[src/rtl/regfile_sb_if.sv]
// Bus bundle for regfile_sb: writeback, read ports, reservation and flush.
// master = core issue/writeback side, slave = register file.
interface regfile_sb_if #(
  parameter int XLEN       = 32,
  parameter int ADDR_WIDTH = 5,
  parameter int NUM_READ   = 2
);
  logic                         write_enable;
  logic [ADDR_WIDTH-1:0]        rd_address;
  logic [XLEN-1:0]              rd_data;
  logic [NUM_READ*ADDR_WIDTH-1:0] read_address;
  logic [NUM_READ*XLEN-1:0]     read_data;
  logic [NUM_READ-1:0]          read_busy;
  logic                         reserve_enable;
  logic [ADDR_WIDTH-1:0]        reserve_address;
  logic                         reserve_accept;
  logic                         flush;
  logic [ADDR_WIDTH:0]          pending_count;

  modport master (
    output write_enable, rd_address, rd_data, read_address,
    output reserve_enable, reserve_address, flush,
    input  read_data, read_busy, reserve_accept, pending_count
  );

  modport slave (
    input  write_enable, rd_address, rd_data, read_address,
    input  reserve_enable, reserve_address, flush,
    output read_data, read_busy, reserve_accept, pending_count
  );
endinterface

[src/rtl/regfile_sb.sv]
// Multi-read-port integer register file with a per-register pending scoreboard.
// Issue reserves a destination, writeback releases it, flush drops all reservations.
module regfile_sb #(
  parameter int XLEN       = 32,
  parameter int ADDR_WIDTH = 5,
  parameter int NUM_READ   = 2,
  parameter int BYPASS     = 1,
  parameter int ZERO_REG   = 1
) (
  input  logic         clock,
  input  logic         reset,
  regfile_sb_if.slave  bus
);
  localparam int NREGS      = 2 ** ADDR_WIDTH;
  localparam int CW         = ADDR_WIDTH + 1;
  localparam bit USE_BYPASS = (BYPASS != 0);
  localparam bit USE_ZERO   = (ZERO_REG != 0);

  // Power-up values make reads return zero even before the first reset.
  logic [XLEN-1:0]  regs_reg [NREGS] = '{default: '0};
  logic [NREGS-1:0] pending_reg = '0;
  logic [NREGS-1:0] pending_next;
  logic [CW-1:0]    count_reg = '0;
  logic [CW-1:0]    count_next;
  logic             write_allowed;
  logic             reserve_zero;
  logic             accept;

  assign write_allowed = bus.write_enable && !(USE_ZERO && (bus.rd_address == '0));
  assign reserve_zero  = USE_ZERO && (bus.reserve_address == '0);

  // Judged against the current pending bit only, so there is no path from the write port.
  assign accept = bus.reserve_enable && !pending_reg[bus.reserve_address]
                  && !bus.flush && !reserve_zero;

  assign bus.reserve_accept = accept;
  assign bus.pending_count  = count_reg;

  always_ff @(posedge clock) begin
    if (reset) begin
      for (int i = 0; i < NREGS; i++) begin
        regs_reg[i] <= '0;
      end
    end else if (write_allowed) begin
      regs_reg[bus.rd_address] <= bus.rd_data;
    end
  end

  // Priority: release, then flush, then reserve, so a same-cycle reserve wins.
  always_comb begin
    pending_next = pending_reg;
    if (bus.write_enable) begin
      pending_next[bus.rd_address] = 1'b0;
    end
    if (bus.flush) begin
      pending_next = '0;
    end
    if (accept) begin
      pending_next[bus.reserve_address] = 1'b1;
    end
  end

  always_comb begin
    count_next = '0;
    for (int i = 0; i < NREGS; i++) begin
      count_next = count_next + CW'(pending_next[i]);
    end
  end

  always_ff @(posedge clock) begin
    if (reset) begin
      pending_reg <= '0;
      count_reg   <= '0;
    end else begin
      pending_reg <= pending_next;
      count_reg   <= count_next;
    end
  end

  genvar gi;
  generate
    for (gi = 0; gi < NUM_READ; gi++) begin : g_read
      logic [ADDR_WIDTH-1:0] addr;
      logic [XLEN-1:0]       data;
      logic                  busy;

      assign addr = bus.read_address[gi*ADDR_WIDTH +: ADDR_WIDTH];

      always_comb begin
        data = regs_reg[addr];
        busy = pending_reg[addr];
        if (USE_ZERO && (addr == '0)) begin
          data = '0;
          busy = 1'b0;
        end else if (USE_BYPASS && bus.write_enable && (bus.rd_address == addr)) begin
          data = bus.rd_data;
          busy = 1'b0;
        end
      end

      assign bus.read_data[gi*XLEN +: XLEN] = data;
      assign bus.read_busy[gi]              = busy;
    end
  endgenerate
endmodule
[src/flat_wrapper.sv]
// flat-port wrapper written by rule: the top's interface ports become plain ports
module regfile_sb_flat 
#(
  parameter int XLEN       = 32,
  parameter int ADDR_WIDTH = 5,
  parameter int NUM_READ   = 2,
  parameter int BYPASS     = 1,
  parameter int ZERO_REG   = 1
)
  (clock, reset, bus_write_enable, bus_rd_address, bus_rd_data, bus_read_address, bus_reserve_enable, bus_reserve_address, bus_flush, bus_read_data, bus_read_busy, bus_reserve_accept, bus_pending_count);
  regfile_sb_if #(.XLEN(XLEN), .ADDR_WIDTH(ADDR_WIDTH), .NUM_READ(NUM_READ)) bus_i ();
  input  logic clock;
  input  logic reset;
  input wire logic [$bits(bus_i.write_enable)-1:0] bus_write_enable;
  input wire logic [$bits(bus_i.rd_address)-1:0] bus_rd_address;
  input wire logic [$bits(bus_i.rd_data)-1:0] bus_rd_data;
  input wire logic [$bits(bus_i.read_address)-1:0] bus_read_address;
  input wire logic [$bits(bus_i.reserve_enable)-1:0] bus_reserve_enable;
  input wire logic [$bits(bus_i.reserve_address)-1:0] bus_reserve_address;
  input wire logic [$bits(bus_i.flush)-1:0] bus_flush;
  output wire logic [$bits(bus_i.read_data)-1:0] bus_read_data;
  output wire logic [$bits(bus_i.read_busy)-1:0] bus_read_busy;
  output wire logic [$bits(bus_i.reserve_accept)-1:0] bus_reserve_accept;
  output wire logic [$bits(bus_i.pending_count)-1:0] bus_pending_count;
  assign bus_i.write_enable = bus_write_enable;
  assign bus_i.rd_address = bus_rd_address;
  assign bus_i.rd_data = bus_rd_data;
  assign bus_i.read_address = bus_read_address;
  assign bus_i.reserve_enable = bus_reserve_enable;
  assign bus_i.reserve_address = bus_reserve_address;
  assign bus_i.flush = bus_flush;
  assign bus_read_data = bus_i.read_data;
  assign bus_read_busy = bus_i.read_busy;
  assign bus_reserve_accept = bus_i.reserve_accept;
  assign bus_pending_count = bus_i.pending_count;
  regfile_sb #(.XLEN(XLEN), .ADDR_WIDTH(ADDR_WIDTH), .NUM_READ(NUM_READ), .BYPASS(BYPASS), .ZERO_REG(ZERO_REG)) u_core (.clock(clock), .reset(reset), .bus(bus_i));
endmodule
[config.mk]
export PLATFORM = ihp-sg13g2
export DESIGN_NAME = regfile_sb_flat
export DESIGN_NICKNAME = d
export VERILOG_FILES = /design/src/rtl/regfile_sb_if.sv /design/src/rtl/regfile_sb.sv /design/src/flat_wrapper.sv
export SDC_FILE = /design/constraint.sdc
export NUM_CORES = 2
export LEC_CHECK = 0
export ABC_AREA = 1
export BUFFER_PORTS_ARGS = -buffer_cell sg13g2_buf_2
export CORE_ASPECT_RATIO = 0.5
export CORE_MARGIN = 30
export CORE_UTILIZATION = 50
export CTS_CLUSTER_SIZE = 4
export DETAILED_ROUTE_END_ITERATION = 7
export PLACE_DENSITY = 0.77
export SLEW_MARGIN = 20
export SYNTH_ARGS = -nofsm -noshare
export SYNTH_HDL_FRONTEND = slang
export SYNTH_SLANG_ARGS = --single-unit
[constraint.sdc]
create_clock -name clock -period 4.3 [get_ports clock]
set_input_delay 0.645 -clock clock [delete_from_list [all_inputs] [get_ports clock]]
set_output_delay 0.645 -clock clock [all_outputs]
set_load 0.05 [all_outputs]
==> results.py <==
metrics = {
    "outcome": {
        "status": "complete, but fails checks",
        "violations": "fanout limit",
    },
    "cells_and_area": {
        "design_area_sq_um": 135000,
        "area_growth_pct": 24.39,
        "drive_above_1_share_pct": 6.712,
        "largest_reg_flops": 992,
        "mostFrequentLayoutCell": "o21ai_1",
        "mostFrequentLayoutCells": "o21ai_1, nand2_1, buf_1",
        "nets": 9751,
    },
    "setup_path": {
        "cp_max_fo": 7,
        "critPathLaunchType": "input pin",
        "critPathRequiredTime_ns": 4.61,
        "cpMaxStageDelayCell": "nand2_2",
        "r2r-start": "u_core.pending_reg[20]$_SDFF_PP0_",
        "worst-setup-path-type": "in -> reg",
        "end_kind": "register",
        "reg2reg_setup_slack_ns": 0.68,
        "cp_common_cell": "nand2_2",
        "ff2ff_path_depth": 29,
        "critPathArrivalTime_ns": 4.13,
        "slowest_delay_ns": 0.21,
        "critical_path_buf_inv_count": 4,
        "timing.rr.end": "u_core.bus.pending_count[4]$_SDFF_PP0_",
        "critPathTopFamily": "XOR/XNOR gates",
    },
    "die": {
        "dieHeight_um": 389.5,
        "die-width_um": 719,
        "n_tap_cell": 0,
        "rows": 87,
        "io_pins": 130,
        "die-area_sq_um": 280100,
        "core_sq_um": 216600,
        "start_util_pct": 50.13,
    },
    "placed_design": {
        "placedInstanceArea_sq_um": 119400,
        "gp_congestion": 0.5513,
        "dpl.hpwl_um": 255300,
        "place.port_buffers": 129,
        "dp_worst_setup_slack_ns": 0.1538,
    },
    "clocking": {
        "cts_sinks": 1030,
        "cts_made_buffers": 339,
        "cts_resized": 0,
        "insertion_delay_ns": 0.44,
        "cts_root_buf": "buf_16",
        "hold_buffers": 0,
        "cts_tree": "built",
        "post-cts-setup-buffers": 0,
        "path_clk_slew_ns": 0.02,
        "cts_max_level": 6,
        "clock_path_buffers": 4,
    },
    "pwr": {
        "leakagePower_nw": 5974,
        "seqPwrFrac_pct": 42.4,
        "ir_drop_v": 0.01162,
        "p_comb_share_pct": 6.1,
        "power_frac_clock_pct": 51.6,
        "p_sw_mw": 5.806,
        "power.density_nw_per_um2": 229.3,
        "power_mw": 30.97,
        "sw_frac_of_total_pct": 18.75,
        "p_int_mw": 25.15,
    },
    "synth": {
        "syn_area_sq_um": 108600,
        "yosys-top-cells-area": "dfrbpq_1, o21ai_1, nand2_1, a21oi_1, buf_1",
        "seq_area_frac_synth_pct": 46.48,
        "synth_cell_type_count": 38,
        "synth_top_area_share_pct": 46.48,
        "synth_seq_cells": 1030,
        "avgSynthCellArea_sq_um": 13.77,
        "ys_warn_count": 1,
        "synth_top_area_cell": "dfrbpq_1",
        "postSynthCellCount": 7885,
    },
    "global_route": {
        "grt_pass1_wl_um": 473700,
        "grt_usage_pct": 14.48,
        "grt_start_max_net_pins": 17,
        "antenna_found_initial": 1,
        "grt_pass1_vias": 60840,
        "overflow": 0,
    },
    "timing": {
        "whs_ns": 0.2834,
        "drv_fanout": 1,
        "hold_viol_final": 0,
        "timing.final.ws_setup_ns": 0.4805,
        "maxSlewViolCount": 0,
        "rsz0062_at_grt": "false",
        "fin_crit_sh_pct": 88.83,
        "setup_viol": 0,
        "clock_skew_ns": 0.01363,
        "finalSetupTns_ns": 0,
        "period_minus_slack_ns": 3.820,
        "timing.fmax_mhz": 261.8,
        "worst_slew_pin_slew_ns": 1.133,
        "relSlewSlack_pct": 54.81,
    },
    "drt": {
        "route.detailed.drc": 0,
        "viasPerCell": 6.740,
        "finalWirelength_um": 328600,
        "vias": 65380,
        "drt_iter0_markers": 6574,
        "wire_per_inst_um": 33.88,
        "ant_nets": 0,
        "dr.pass1.iters": 5,
    },
    "hold_path": {
        "holdCritPathClass": "reg -> reg",
        "whs_path_depth": 2,
        "hp-start": "u_core.regs_reg[13][30]$_SDFFCE_PN0P_",
        "min_to": "u_core.regs_reg[13][30]$_SDFFCE_PN0P_",
    },
    "run": {
        "max_cap_viol_count": 0,
    },
}
==> worst max-delay path by stage <==
stage	startpoint	to	slack (ns)	depth (start not counted)
after global routing	bus_reserve_address[0]	u_core.bus.pending_count[4]$_SDFF_PP0_	0.30	31
after global placement	bus_reserve_address[0]	u_core.bus.pending_count[4]$_SDFF_PP0_	0.21	35
after detailed placement	bus_reserve_address[0]	u_core.bus.pending_count[4]$_SDFF_PP0_	0.15	33
after CTS	bus_reserve_address[0]	u_core.bus.pending_count[4]$_SDFF_PP0_	0.67	31
final	bus_reserve_address[0]	u_core.bus.pending_count[4]$_SDFF_PP0_	0.48	30
after floorplan	bus_reserve_address[1]	u_core.bus.pending_count[4]$_SDFF_PP0_	0.80	37
==> worst reg2reg max path: cells and delay by family, from the launching register on <==
family,cells,stage delay [ns]
simple gates,14,1.15
flops,1,0.21
compound gates,2,0.29
buf+inv,4,0.44
xor+xnor,9,1.42
==> per-layer routing <==
layer | wire [um] | vias to the layer above | GRT usage (%)
Metal5 | 2816 | - | 0.2201
Metal4 | 34090 | 233 | 1.368
Metal3 | 153100 | 4638 | 24.88
Metal2 | 138600 | 30270 | 32.14
Metal1 | - | 30240 | -
==> power groups by stage <==
stage / clock, mW / combinational (mW) / sequential [mW]
3_3_place_gp: 0 / 1.77 / 13.2
2_1_floorplan: 0 / 1.09 / 13.2
4_1_cts: 15.8 / 1.81 / 13.1
6_report: 16.0 / 1.88 / 13.1
5_1_grt: 16.3 / 2.01 / 13.1
3_5_place_dp: 0 / 1.79 / 13.2
==> Yosys cell counts (all sizes together) <==
library cell and count:
or2 1, nand3b 37, dfrbpq 1030, nor3 25, nand2 1528, a21oi 873
a21o 142, tiehi 1, nor4 10, and3 2, nor2b 15, nand4 45
a221oi 2, and2 11, inv 613, mux2 30, a22oi 349, buf 829
nand3 441, nor2 95, xnor2 23, nand2b 31, o21ai 1739, xor2 13
==> cell families after synthesis <==
kind of cell	synth area share (%)
flops	46.48
simple gates	16.49
xor+xnor	0.4814
mux	0.5014
compound gates	27.04
other cells	0.006686
buf+inv	9.000
==> cell type report <==
class / instances / area [sq um]
fillers: 11040 / 81530
clock buffers: 345 / 15650
tie cells: 1030 / 7475
multi-input cells: 5412 / 48330
clock inverters: 1 / 7.258
flip-flops and latches: 1030 / 50460
inverters: 613 / 3431
repair buffers: 1268 / 9687
diodes: 1 / 5.443
==> metrics by stage <==
stage | std cells | utilization, %
floorplan | 8914 | -
global placement | 9353 | 55.12
detailed placement | 9353 | 55.12
CTS | 9699 | 62.35
global route | 9700 | 62.36
finish | 9700 | 62.36
No activity file was read; power rests on OpenSTA's default activity.
